<file path="src/rtl/adder_pkg.sv">
// Shared definitions for the serial adder: slice width, controller states and slice-count helper.
package adder_pkg;

  localparam int unsigned SLICE_W = 4;

  typedef enum logic [1:0] {
    StIdle,
    StRun,
    StDone
  } state_e;

  function automatic int unsigned nslice(input int unsigned width);
    return width / SLICE_W;
  endfunction

endpackage

</file>
<file path="src/rtl/nibble_adder.sv">
// Combinational ripple-carry slice; the only adder hardware in the serial datapath.
module nibble_adder
  import adder_pkg::*;
(
  input  logic [SLICE_W-1:0] a_i,
  input  logic [SLICE_W-1:0] b_i,
  input  logic               cin_i,
  output logic [SLICE_W-1:0] sum_o,
  output logic               cout_o
);

  always_comb begin
    logic [SLICE_W:0] c;
    c     = '0;
    sum_o = '0;
    c[0]  = cin_i;
    for (int i = 0; i < SLICE_W; i++) begin
      sum_o[i] = a_i[i] ^ b_i[i] ^ c[i];
      c[i+1]   = (a_i[i] & b_i[i]) | (c[i] & (a_i[i] ^ b_i[i]));
    end
    cout_o = c[SLICE_W];
  end

endmodule

</file>
<file path="src/rtl/serial_adder_ctrl.sv">
// WIDTH-bit add/subtract computed one nibble per cycle through a single nibble_adder,
// with valid/ready handshakes on operand and result sides.
module serial_adder_ctrl
  import adder_pkg::*;
#(
  parameter int unsigned WIDTH = 16
) (
  input  logic             clk,
  input  logic             rst_n,
  input  logic             in_valid,
  output logic             in_ready,
  input  logic [WIDTH-1:0] a,
  input  logic [WIDTH-1:0] b,
  input  logic             cin,
  input  logic             sub,
  output logic             out_valid,
  input  logic             out_ready,
  output logic [WIDTH-1:0] sum,
  output logic             cout,
  output logic             ovf,
  output logic             busy
);

  localparam int unsigned NSLICE = nslice(WIDTH);
  localparam int unsigned CNT_W  = $clog2(NSLICE);
  localparam logic [CNT_W-1:0] LastCnt = CNT_W'(NSLICE - 1);

  state_e           state_q, state_d;
  logic [CNT_W-1:0] cnt_q, cnt_d;
  logic             carry_q, carry_d;
  logic [WIDTH-1:0] a_q, a_d;
  logic [WIDTH-1:0] b_q, b_d;
  logic [WIDTH-1:0] sum_q, sum_d;
  logic             cout_q, cout_d;
  logic             ovf_q, ovf_d;

  logic [SLICE_W-1:0] slice_sum;
  logic               slice_cout;

  nibble_adder u_nibble_adder (
    .a_i    (a_q[cnt_q*SLICE_W +: SLICE_W]),
    .b_i    (b_q[cnt_q*SLICE_W +: SLICE_W]),
    .cin_i  (carry_q),
    .sum_o  (slice_sum),
    .cout_o (slice_cout)
  );

  always_comb begin
    state_d = state_q;
    cnt_d   = cnt_q;
    carry_d = carry_q;
    a_d     = a_q;
    b_d     = b_q;
    sum_d   = sum_q;
    cout_d  = cout_q;
    ovf_d   = ovf_q;
    unique case (state_q)
      StIdle: begin
        if (in_valid) begin
          // Subtraction as A + ~B + ~cin, so cout=1 means no borrow.
          a_d     = a;
          b_d     = sub ? ~b : b;
          carry_d = cin ^ sub;
          cnt_d   = '0;
          state_d = StRun;
        end
      end
      StRun: begin
        sum_d[cnt_q*SLICE_W +: SLICE_W] = slice_sum;
        carry_d = slice_cout;
        if (cnt_q == LastCnt) begin
          cout_d  = slice_cout;
          ovf_d   = (a_q[WIDTH-1] == b_q[WIDTH-1]) && (slice_sum[SLICE_W-1] != a_q[WIDTH-1]);
          state_d = StDone;
        end else begin
          cnt_d = cnt_q + 1'b1;
        end
      end
      StDone: begin
        if (out_ready) begin
          state_d = StIdle;
        end
      end
      default: state_d = StIdle;
    endcase
  end

  always_ff @(posedge clk) begin
    if (!rst_n) begin
      state_q <= StIdle;
      cnt_q   <= '0;
      carry_q <= 1'b0;
      a_q     <= '0;
      b_q     <= '0;
      sum_q   <= '0;
      cout_q  <= 1'b0;
      ovf_q   <= 1'b0;
    end else begin
      state_q <= state_d;
      cnt_q   <= cnt_d;
      carry_q <= carry_d;
      a_q     <= a_d;
      b_q     <= b_d;
      sum_q   <= sum_d;
      cout_q  <= cout_d;
      ovf_q   <= ovf_d;
    end
  end

  assign in_ready  = (state_q == StIdle);
  assign out_valid = (state_q == StDone);
  assign busy      = (state_q != StIdle);
  assign sum       = sum_q;
  assign cout      = cout_q;
  assign ovf       = ovf_q;

endmodule

</file>
<file path="config.mk">
export PLATFORM = asap7
export DESIGN_NAME = serial_adder_ctrl
export DESIGN_NICKNAME = d
export VERILOG_FILES = /design/src/rtl/adder_pkg.sv /design/src/rtl/nibble_adder.sv /design/src/rtl/serial_adder_ctrl.sv
export SDC_FILE = /design/constraint.sdc
export NUM_CORES = 1
export LEC_CHECK = 0
export BUFFER_PORTS_ARGS = -buffer_cell BUFx4_ASAP7_75t_R
export CORE_ASPECT_RATIO = 1.4
export CORE_MARGIN = 2
export CORE_UTILIZATION = 60
export CORNER = BC
export CTS_BUF_LIST = BUFx16f_ASAP7_75t_R
export DETAILED_ROUTE_END_ITERATION = 10
export GPL_TIMING_DRIVEN = 0
export PLACE_DENSITY_LB_ADDON = 0.08
export SETUP_SLACK_MARGIN = 10.0
export SLEW_MARGIN = 20
export SYNTH_ARGS = -nofsm -noshare
export SYNTH_HDL_FRONTEND = slang
export SYNTH_SLANG_ARGS = --single-unit
export TNS_END_PERCENT = 20
</file>
<file path="constraint.sdc">
# times in ps, capacitances in fF
create_clock -name clk -period 865 [get_ports clk]
set_clock_uncertainty 20 [all_clocks]
set_input_delay 86.5 -clock clk [delete_from_list [all_inputs] [get_ports clk]]
set_output_delay 86.5 -clock clk [all_outputs]
set_load 1 [all_outputs]
</file>
==> impl_metrics.ini, run 1 <==
[clocking]
cts_max_level = 2
cts.sink_count = 55
cts-hold-fix-buffers = 0
tritoncts = built
clk_pin_slew_worst_paths_ps = 11
post-cts-setup-buffer-count = 0
worstSkewPairLatency_ps = 33
ctsLongestPathBuffers = 2
cts-root-buf = BUFx16f_ASAP7_75t_R
cts.repair.resized = 0
inserted_clock_buffers = 5

[detailed_routing]
first_iter_violations = 58
drt.antenna.violating_nets = 0
vias = 2772
detail_route.first_pass.iterations = 3
postRouteWirelength_um = 759
route.detailed.drc = 0
vias_per_cell = 6.16
post_drt_wl_per_cell_um = 1.69

[sta]
maxSlewHeadroom_pct = 78.9
final-setup-viol-count = 0
final.min_clock_period_ps = 388
setup_ws_ps = 477
final_layout_worst_hold_slack_ps = 31.8
timing_worst_slew_pin_value_ps = 67.5
finalCritPeriodShare_pct = 44.9
grt_setup_unrepaired = false
max_clock_freq_ghz = 2.57
hold_viol = 0
finalSetupTns_ps = 0
max_slew_violations = 0

[finish]
syn_to_final_growth_pct = 23.5
layout-drive-gt1-share_pct = 49.7
antenna_cells_inserted = 0
fillers = 354
final_util_pct = 77.5
finalNetCount = 421

[yosys]
synth.cell_area_sq_um = 40.7
post_synth_main_area_contributors = DFFHQNx1_ASAP7_75t_R, OA211x2_ASAP7_75t_R, NAND2x1_ASAP7_75t_R
yosys.area.top_type = DFFHQNx1_ASAP7_75t_R
yosys_warnings = 1
postSynthAreaPerCell_sq_um = 0.129
netlist-cell-type-count = 27
top_area_cell_type_share_of_the_netlist_area_pct = 39.4
synthesis.instances = 316
yosysSeqAreaShare_pct = 39.4
synth_nets = 358
yosys_register_bits = 55

[setup_path]
cp-end-kind = flop
crit_path_max_delay_cell_type = FAx1_ASAP7_75t_R
cpLargestDelayFamily = adder cells
r2r-start = cnt_q[1]
max_stage_delay_ps = 55
crit_chain = BUFx3 > BUFx2 > AND2x2 > AO21x1 > OA21x2 > FAx1 > FAx1 > INVx1 > FAx1 > INVx1 > FAx1 > INVx1 > AND3x1 > OR3x1 > OA211x2
worst_path_most_repeated_cell = FAx1_ASAP7_75t_R
critPathMaxFanout = 10
setup_slack_of_the_worst_register_to_register_path_ps = 477
required_time_at_the_worst_slack_endpoint_ps = 876
rr_worst_depth = 15
crit-reg2reg-capture = ovf
cp-start-kind = flop
critPathKind = flop to flop
worstPathArrival_ps = 399
worst-path-buf-inv = 5

[global_route]
number_of_global_route_vias_before_repair = 2718
groute.usage.overall_pct = 6.27
global_route_wire_length_before_repair_um = 1270
global_route.overflow_total = 0
largest_net_degree_at_the_start_of_global_routing = 17

[placement]
dp_hpwl_um = 612
routabilityCongestion = 0.523
place_worst_setup_slack_ps = 471
io_buffer_count = 56

[floorplan]
floorplan.rows = 35
initial_utilization_pct = 62.7
die_h_um = 13.7
die-area_sq_um = 151
io-pin-count = 59
die_x_um = 11.0
design.core.area_sq_um = 64.8

[pwr]
p_leak_nw = 34.6
peakVddDrop_mv = 1.58
power_per_cell_area_nw_per_um2 = 5040

[min_path]
worstHoldPathCells = 2
hold_path_class = flop to flop
hold_path_end = sum[3]
hp-start = sum[3]

[status]
run_status = finished, final reports clean

[job]
maxCapViolCount = 0
## kinds of logic (layout without fill, tap and decap cells)
family,Yosys count,count (layout),synth area share [%]
flip-flops,55,55,39.4
adder cells (fa/ha/maj),4,4,2.01
AND/OR/NAND/NOR,84,84,18.6
XOR/XNOR,17,17,6.70
AO/OA/AOI/OAI,83,83,22.6
buffers and inverters,73,137,10.7
## through the flow
step,power [mW],instances,area [sq um]
after detailed placement,0.165,442,48.4
after CTS,0.253,450,50.2
after floorplan,0.152,316,40.7
final,0.253,450,50.2
after global routing,0.258,450,50.2
after global placement,0.165,442,48.4
## where the power goes
group	internal [mW]	switching, mW	total (mW)
registers	0.105	0.00377	0.108
logic	0.0303	0.0240	0.0543
clock network	0.0542	0.0360	0.0902
## synth_stat cells (all sizes together)
| cell | number |
|---|---|
| OA211 | 58 |
| DFFHQN | 55 |
| NAND2 | 50 |
| INV | 47 |
| BUF | 26 |
| AO21 | 16 |
| XOR2 | 9 |
| NOR2 | 8 |
| XNOR2 | 8 |
| AND2 | 7 |
| OR2 | 7 |
| AND3 | 6 |
| OA21 | 5 |
| FA | 4 |
| OR4 | 3 |
| AOI21 | 2 |
| OR3 | 2 |
| AND4 | 1 |
| AO32 | 1 |
| OAI22 | 1 |
## layer usage
| layer | vias up | GRT usage (%) | routed length [um] |
|---|---|---|---|
| M5 | 0 | 2.53 | 40 |
| M6 | 0 | 0 | 0 |
| M1 | 1152 | - | - |
| M2 | 1451 | 12.7 | 285 |
| M4 | 33 | 2.27 | 63 |
| M3 | 136 | 12.9 | 369 |
| M7 | - | 0 | 0 |
## placed cells by master, fill, tap and decap left out
cell type,count
AND2x2_ASAP7_75t_R,6
AND2x4_ASAP7_75t_R,1
AND3x1_ASAP7_75t_R,6
AND4x2_ASAP7_75t_R,1
AO21x1_ASAP7_75t_R,16
AO32x1_ASAP7_75t_R,1
AOI21x1_ASAP7_75t_R,2
BUFx16f_ASAP7_75t_R,5
BUFx2_ASAP7_75t_R,16
BUFx3_ASAP7_75t_R,7
BUFx4_ASAP7_75t_R,56
BUFx6f_ASAP7_75t_R,3
DFFHQNx1_ASAP7_75t_R,55
FAx1_ASAP7_75t_R,4
INVx1_ASAP7_75t_R,46
INVx2_ASAP7_75t_R,1
INVx3_ASAP7_75t_R,2
INVx5_ASAP7_75t_R,1
NAND2x1_ASAP7_75t_R,49
NAND2x2_ASAP7_75t_R,1
NOR2x1_ASAP7_75t_R,8
OA211x2_ASAP7_75t_R,58
OA21x2_ASAP7_75t_R,5
OAI22x1_ASAP7_75t_R,1
OR2x2_ASAP7_75t_R,7
OR3x1_ASAP7_75t_R,2
OR4x1_ASAP7_75t_R,1
OR4x2_ASAP7_75t_R,2
XNOR2x2_ASAP7_75t_R,8
XOR2x2_ASAP7_75t_R,9
## cell type report
class / instances / area, sq um / share of cell area [%]
multi-input combinational: 188 / 20.3 / 40.4
sequential: 55 / 16.0 / 31.9
timing repair buffer: 56 / 5.72 / 11.4
buffer: 26 / 2.22 / 4.41
inverter: 47 / 2.13 / 4.24
tap: 70 / 2.04 / 4.07
clock buffer: 5 / 1.60 / 3.19
clock inverter: 3 / 0.190 / 0.377
## tightest hold or removal path, stage by stage (launching register included)
cell                  delay (ps)
DFFHQNx1_ASAP7_75t_R          34
INVx1_ASAP7_75t_R              7
OA211x2_ASAP7_75t_R           21
## how the worst max path moves through the flow
stage | depth (start not counted) | endpoint | start
4_1_cts | 15 | ovf | cnt_q[1]
3_3_place_gp | 15 | ovf | cnt_q[1]
6_report | 15 | ovf | cnt_q[1]
2_1_floorplan | 15 | ovf | cnt_q[1]
3_5_place_dp | 15 | ovf | cnt_q[1]
5_1_grt | 15 | ovf | cnt_q[1]
## state kept, by name (all words and copies together) (netlist names)
signal	cells
ovf	1
sum	16
state_q	2
carry_q	1
a_q	16
cnt_q	2
cout	1
b_q	16
(Power assumes the default switching activity.)
==> run 2: changes to the inputs <==
- CORE_UTILIZATION: 60 -> 51
- clock period: 865 -> 350 ps (I/O delays scaled with it)
==> run 2 against run 1 <==
  * Sequential share of layout area shrank 0.69 points
  * Combinational power grew to 2.6 times the previous value
  * Fmax grew 13%
  * Hold slack lost 25 ps
  * Register-to-register slack lost 470 ps
  * Clock power grew 150%
  * Sequential power grew 150%
  * Worst setup slack lost 470 ps
  * Critical endpoint unchanged
  * Largest power group unchanged
==> impl_metrics.ini, run 2 (same netlist as run 1, synthesis figures left out) <==
[setup_path]
worstPathArrival_ps = 354
rr_worst_depth = 16
critPathKind = flop to flop
cp-end-kind = flop
worst_path_most_repeated_cell = FAx1_ASAP7_75t_R
r2r-start = cnt_q[1]
max_stage_delay_ps = 41
worst-path-buf-inv = 6
setup_slack_of_the_worst_register_to_register_path_ps = 7
critPathMaxFanout = 7
crit_path_max_delay_cell_type = DFFHQNx1_ASAP7_75t_R
crit-reg2reg-capture = ovf
required_time_at_the_worst_slack_endpoint_ps = 361
cp-start-kind = flop
crit_chain = BUFx6f > BUFx12f > AND2x4 > AO21x1 > OA21x2 > FAx1 > FAx1 > INVx1 > FAx1 > INVx1 > FAx1 > BUFx3 > INVx3 > AND3x1 > OR3x1 > OA211x2
cpLargestDelayFamily = adder cells

[finish]
final_util_pct = 67.1
layout-drive-gt1-share_pct = 51.2
layout.cells.most_common = OA211x2_ASAP7_75t_R
most-common-layout-cells = OA211x2_ASAP7_75t_R, BUFx4_ASAP7_75t_R, DFFHQNx1_ASAP7_75t_R
antenna_cells_inserted = 0
syn_to_final_growth_pct = 26.2
finalNetCount = 428

[sta]
max_clock_freq_ghz = 2.92
final.min_clock_period_ps = 343
timing_worst_slew_pin_value_ps = 69.9
finalCritPeriodShare_pct = 97.9
hold_viol = 0
max_slew_violations = 0
final_layout_worst_hold_slack_ps = 6.59
final-setup-viol-count = 0
maxSlewHeadroom_pct = 78.1
setup_ws_ps = 7.27
grt_setup_unrepaired = true

[detailed_routing]
vias_per_cell = 6.02
detail_route.wirelength.m2_um = 300
route.detailed.drc = 0
drt.antenna.violating_nets = 0
post_drt_wl_per_cell_um = 1.68
detail_route.first_pass.iterations = 4
vias = 2789
first_iter_violations = 118
detailroute.wirelength.m3_um = 385
m4WireLength_um = 54
postRouteWirelength_um = 779

[pwr]
pwr-share-comb_pct = 22.4
internal_power_mw = 0.472
peakVddDrop_mv = 3.77
share_seq_of_total_power_pct = 42.3
power.net_switching_mw = 0.160
power_per_cell_area_nw_per_um2 = 12300
p_leak_nw = 36.1
switching_share_pct = 25.3
pwr-share-clk_pct = 35.3

[clocking]
ctsLongestPathBuffers = 2
tritoncts = built
cts-root-buf = BUFx16f_ASAP7_75t_R
clk_pin_slew_worst_paths_ps = 13
inserted_clock_buffers = 5
worstSkewPairLatency_ps = 34
cts.sink_count = 55
cts_max_level = 2

[floorplan]
design.core.area_sq_um = 76.5
die_h_um = 14.6
die_x_um = 11.5
floorplan.rows = 38
die-area_sq_um = 168
io-pin-count = 59
initial_utilization_pct = 53.2

[job]
maxCapViolCount = 0

[min_path]
hold_path_class = primary input to flop
worstHoldPathCells = 2
hold_path_end = a_q[7]
hp-start = a[7]

[global_route]
number_of_global_route_vias_before_repair = 2705
groute.usage.overall_pct = 5.72
global_route_wire_length_before_repair_um = 1280
global_route.overflow_total = 0
largest_net_degree_at_the_start_of_global_routing = 17

[placement]
routabilityCongestion = 0.552
place_worst_setup_slack_ps = -24.5
io_buffer_count = 56
dp_hpwl_um = 627

[status]
run_status = finished, final reports clean
==> run 2: metrics by stage <==
step | instance area (sq um) | setup TNS [ps] | power [mW] | instances
2_1_floorplan | 41.0 | 0 | 0.377 | 316
3_3_place_gp | 48.9 | -23.9 | 0.409 | 448
3_5_place_dp | 48.9 | -24.5 | 0.410 | 448
4_1_cts | 51.3 | 0 | 0.634 | 463
5_1_grt | 51.3 | -4.12 | 0.647 | 463
6_report | 51.3 | 0 | 0.632 | 463
==> run 2: what timing repair did <==
action / in CTS / in global routing
setup endpoints to repair: 4 / 2
pin swaps: 5 / 4
hold buffers: 0 / 0
gates resized for setup: 2 / 0
setup buffers: 6 / 0
cloned: 1 / 0
==> run 2: worst max-delay path by stage <==
stage	startpoint	end	slack (ps)	cells past startpoint
6_report	cnt_q[1]	ovf	7	16
5_1_grt	cnt_q[1]	ovf	-4	16
2_1_floorplan	cnt_q[1]	ovf	0.9	15
3_5_place_dp	cnt_q[1]	ovf	-25	15
3_3_place_gp	cnt_q[1]	ovf	-24	15
4_1_cts	cnt_q[1]	ovf	5	16
==> run 2: layer usage <==
layer	vias to the layer above	GRT usage, %	part of all wire (%)
M2	1445	11.6	39
M6	0	0	0
M5	0	2.26	5.1
M4	37	2.00	6.9
M3	140	11.9	49
M1	1167	-	-
M7	-	0	0
==> run 2: worst register-to-register path, stage delays in order (launching register included) <==
cell and delay, ps:
DFFHQNx1_ASAP7_75t_R 41, BUFx6f_ASAP7_75t_R 19, BUFx12f_ASAP7_75t_R 16, AND2x4_ASAP7_75t_R 13, AO21x1_ASAP7_75t_R 15, OA21x2_ASAP7_75t_R 19, FAx1_ASAP7_75t_R 22, FAx1_ASAP7_75t_R 19
INVx1_ASAP7_75t_R 13, FAx1_ASAP7_75t_R 14, INVx1_ASAP7_75t_R 12, FAx1_ASAP7_75t_R 32, BUFx3_ASAP7_75t_R 19, INVx3_ASAP7_75t_R 7, AND3x1_ASAP7_75t_R 12, OR3x1_ASAP7_75t_R 20
OA211x2_ASAP7_75t_R 26
==> run 2: power by group through the flow <==
| stage | clock network, mW | logic [mW] | registers [mW] |
|---|---|---|---|
| 2_1_floorplan | 0 | 0.104 | 0.273 |
| 5_1_grt | 0.230 | 0.148 | 0.269 |
| 3_3_place_gp | 0 | 0.135 | 0.274 |
| 4_1_cts | 0.224 | 0.142 | 0.268 |
| 6_report | 0.223 | 0.142 | 0.268 |
| 3_5_place_dp | 0 | 0.135 | 0.274 |
==> run 2: final cells by class <==
cell class                 instances  area [sq um]
buffer                            26          2.46
fill                             427          25.1
clock inverter                     3         0.190
tap                               76          2.22
timing repair buffer              63          6.31
clock buffer                       5          1.60
inverter                          47          2.16
sequential                        55          16.0
multi-input combinational        188          20.3
==> run 3: changes to the inputs <==
- ABC_AREA: default -> 1
- CORE_UTILIZATION: 51 -> 52
==> run 3 against run 2 <==
  * Clock-buffer cell count stayed put
  * Die area rose by 6.4%
  * Worst setup slack better by 14 ps
  * Non-clock buffer count fell by 8
  * Sequential cell count is the same
  * Power increased by 0.45%
  * Sequential share of layout area shrank 2.5 points
  * Clock power decreased by 3%
  * Hold slack lost 3.5 ps
  * Final cell count increased by 11%
  * Synthesized cell count up 15%
  * Highest routed layer unchanged
==> impl_metrics.ini, run 3 <==
[status]
run_status = finished, final reports clean

[setup_path]
critPathKind = flop to flop
max_stage_delay_ps = 51
crit_cells = 15
critPathMaxFanout = 4
worst_path_most_repeated_cell = FAx1_ASAP7_75t_R
cpLargestDelayFamily = adder cells
worstPathArrival_ps = 332
rr_worst_depth = 15
required_time_at_the_worst_slack_endpoint_ps = 353
cp-end-kind = flop
cp-start-kind = flop
crit_chain = BUFx3 > NOR2x2 > INVx2 > OAI22x1 > NOR2x1 > FAx1 > FAx1 > INVx1 > FAx1 > INVx1 > FAx1 > INVx1 > BUFx3 > OAI21x1 > NOR2x1
worst-path-buf-inv = 6
crit_path_max_delay_cell_type = DFFHQNx2_ASAP7_75t_R

[clocking]
worstSkewPairLatency_ps = 33
cts_max_level = 2
inserted_clock_buffers = 5
cts.repair.resized = 0
tritoncts = built
cts-root-buf = BUFx16f_ASAP7_75t_R
cts.sink_count = 55
clk_pin_slew_worst_paths_ps = 12
cts-hold-fix-buffers = 0
ctsLongestPathBuffers = 2

[detailed_routing]
detail_route.first_pass.iterations = 2
postRouteWirelength_um = 808
vias = 2866
first_iter_violations = 46
route.detailed.drc = 0
post_drt_wl_per_cell_um = 1.58
drt.antenna.violating_nets = 0
vias_per_cell = 5.59

[sta]
timing_worst_slew_pin_value_ps = 122
hold_viol = 0
final_layout_worst_hold_slack_ps = 3.05
finalCritPeriodShare_pct = 94.0
grt_setup_unrepaired = false
max_clock_freq_ghz = 3.04
final.min_clock_period_ps = 329
final-setup-viol-count = 0
max_slew_violations = 0
maxSlewHeadroom_pct = 61.7
finalSetupTns_ps = 0

[finish]
layout.cell_area.non_filler_sq_um = 55.9
syn_to_final_growth_pct = 23.3
most-common-layout-cells = NAND2x1_ASAP7_75t_R, INVx1_ASAP7_75t_R, BUFx4_ASAP7_75t_R
layout.cells.most_common = NAND2x1_ASAP7_75t_R
finish.cell_count_without_fillers = 513
layout-drive-gt1-share_pct = 32.1
finalNetCount = 476
antenna_cells_inserted = 0

[global_route]
number_of_global_route_vias_before_repair = 2950
global_route.overflow_total = 0
largest_net_degree_at_the_start_of_global_routing = 15
global_route_wire_length_before_repair_um = 1350
groute.usage.overall_pct = 5.77

[placement]
placed_area_sq_um = 53.4
routabilityCongestion = 0.535
io_buffer_count = 56
dp_hpwl_um = 668
placedCellCount = 498

[floorplan]
die-area_sq_um = 179
die_x_um = 11.9
design.core.area_sq_um = 84.6
die_h_um = 15.0
initial_utilization_pct = 53.6
floorplan.rows = 40
io-pin-count = 59

[yosys]
synth_nets = 404
postSynthAreaPerCell_sq_um = 0.125
ys_top_cells_by_count = NAND2x1_ASAP7_75t_R, INVx1_ASAP7_75t_R, DFFHQNx1_ASAP7_75t_R
yosysSeqAreaShare_pct = 35.4
yosys_register_bits = 55
top_area_cell_type_share_of_the_netlist_area_pct = 35.4
synth.cell_area_sq_um = 45.3
post_synth_main_area_contributors = DFFHQNx1_ASAP7_75t_R, NAND2x1_ASAP7_75t_R, AOI21x1_ASAP7_75t_R
netlist-cell-type-count = 21
dominantRegCellSynth = DFFHQNx1_ASAP7_75t_R
synthesis.instances = 362
most_numerous_cell_in_the_yosys_netlist = NAND2x1_ASAP7_75t_R
yosys.area.top_type = DFFHQNx1_ASAP7_75t_R
share_of_flip_flops_with_an_asynchronous_set_or_reset_pct = 0
yosys_warnings = 1

[min_path]
worstHoldPathCells = 3
hold_path_class = primary input to flop

[pwr]
design_power_total_mw = 0.635
p_leak_nw = 36.5
peakVddDrop_mv = 3.66
power_per_cell_area_nw_per_um2 = 11400

[job]
maxCapViolCount = 0
[run 3: final timing paths]
path / from / end / slack (ps)
setup / recovery: cnt_q[1] / sum[7] / 21
hold / removal: a[5] / a_q[5] / 3
setup reg to reg: cnt_q[1] / sum[7] / 21
hold reg to reg: a_q[8] / a_q[8] / 28
[run 3: logic make-up after synthesis]
group / share of synthesized area (%)
fa+ha+maj: 1.80
compound gates: 21.7
xor+xnor: 6.02
flops: 35.4
buf+inv: 9.36
simple gates: 25.8
[run 3: through the flow]
| step | util (%) | worst slack [ps] |
|---|---|---|
| after global placement | 63.2 | -24.6 |
| after CTS | 65.7 | 11.0 |
| after global routing | 66.1 | 10.1 |
| after detailed placement | 63.2 | -28.2 |
| after floorplan | - | -0.0350 |
| final | 66.1 | 20.9 |
[run 3: timing repair]
| action | in CTS | in global routing |
|---|---|---|
| setup buffers | 6 | 3 |
| setup endpoints to repair | 5 | 5 |
| pin swaps | 2 | 3 |
| gates cloned | 0 | 0 |
[run 3: worst reg2reg max path, delay by kind of cell (launching register included)]
family	cells	stage delay (ps)
flops	1	51
compound gates	2	23
fa+ha+maj	4	100
simple gates	3	31
buf+inv	6	94
[run 3: cell type report]
| class | count | area (sq um) |
|---|---|---|
| timing repair buffer | 65 | 6.50 |
| buffer | 16 | 1.46 |
| fill | 507 | 28.7 |
| clock buffer | 5 | 1.60 |
| inverter | 62 | 2.83 |
| multi-input combinational | 229 | 25.0 |
| tap | 80 | 2.33 |
| sequential | 55 | 16.1 |
| clock inverter | 1 | 0.0437 |
[run 3: layer usage]
layer  GRT usage [%]  vias to the layer above  routed length (um)
M7                 0                        -                   0
M3              12.7                      105                 426
M2              10.4                     1481                 276
M6                 0                        0                   0
M4              2.30                       38                  55
M1                 -                     1242                   -
M5              2.54                        0                  49
[run 3: power breakdown]
| part | switching [mW] | total (mW) | internal [mW] |
|---|---|---|---|
| clock | 0.0851 | 0.216 | 0.131 |
| sequential | 0.00774 | 0.265 | 0.258 |
| combinational | 0.0860 | 0.154 | 0.0678 |
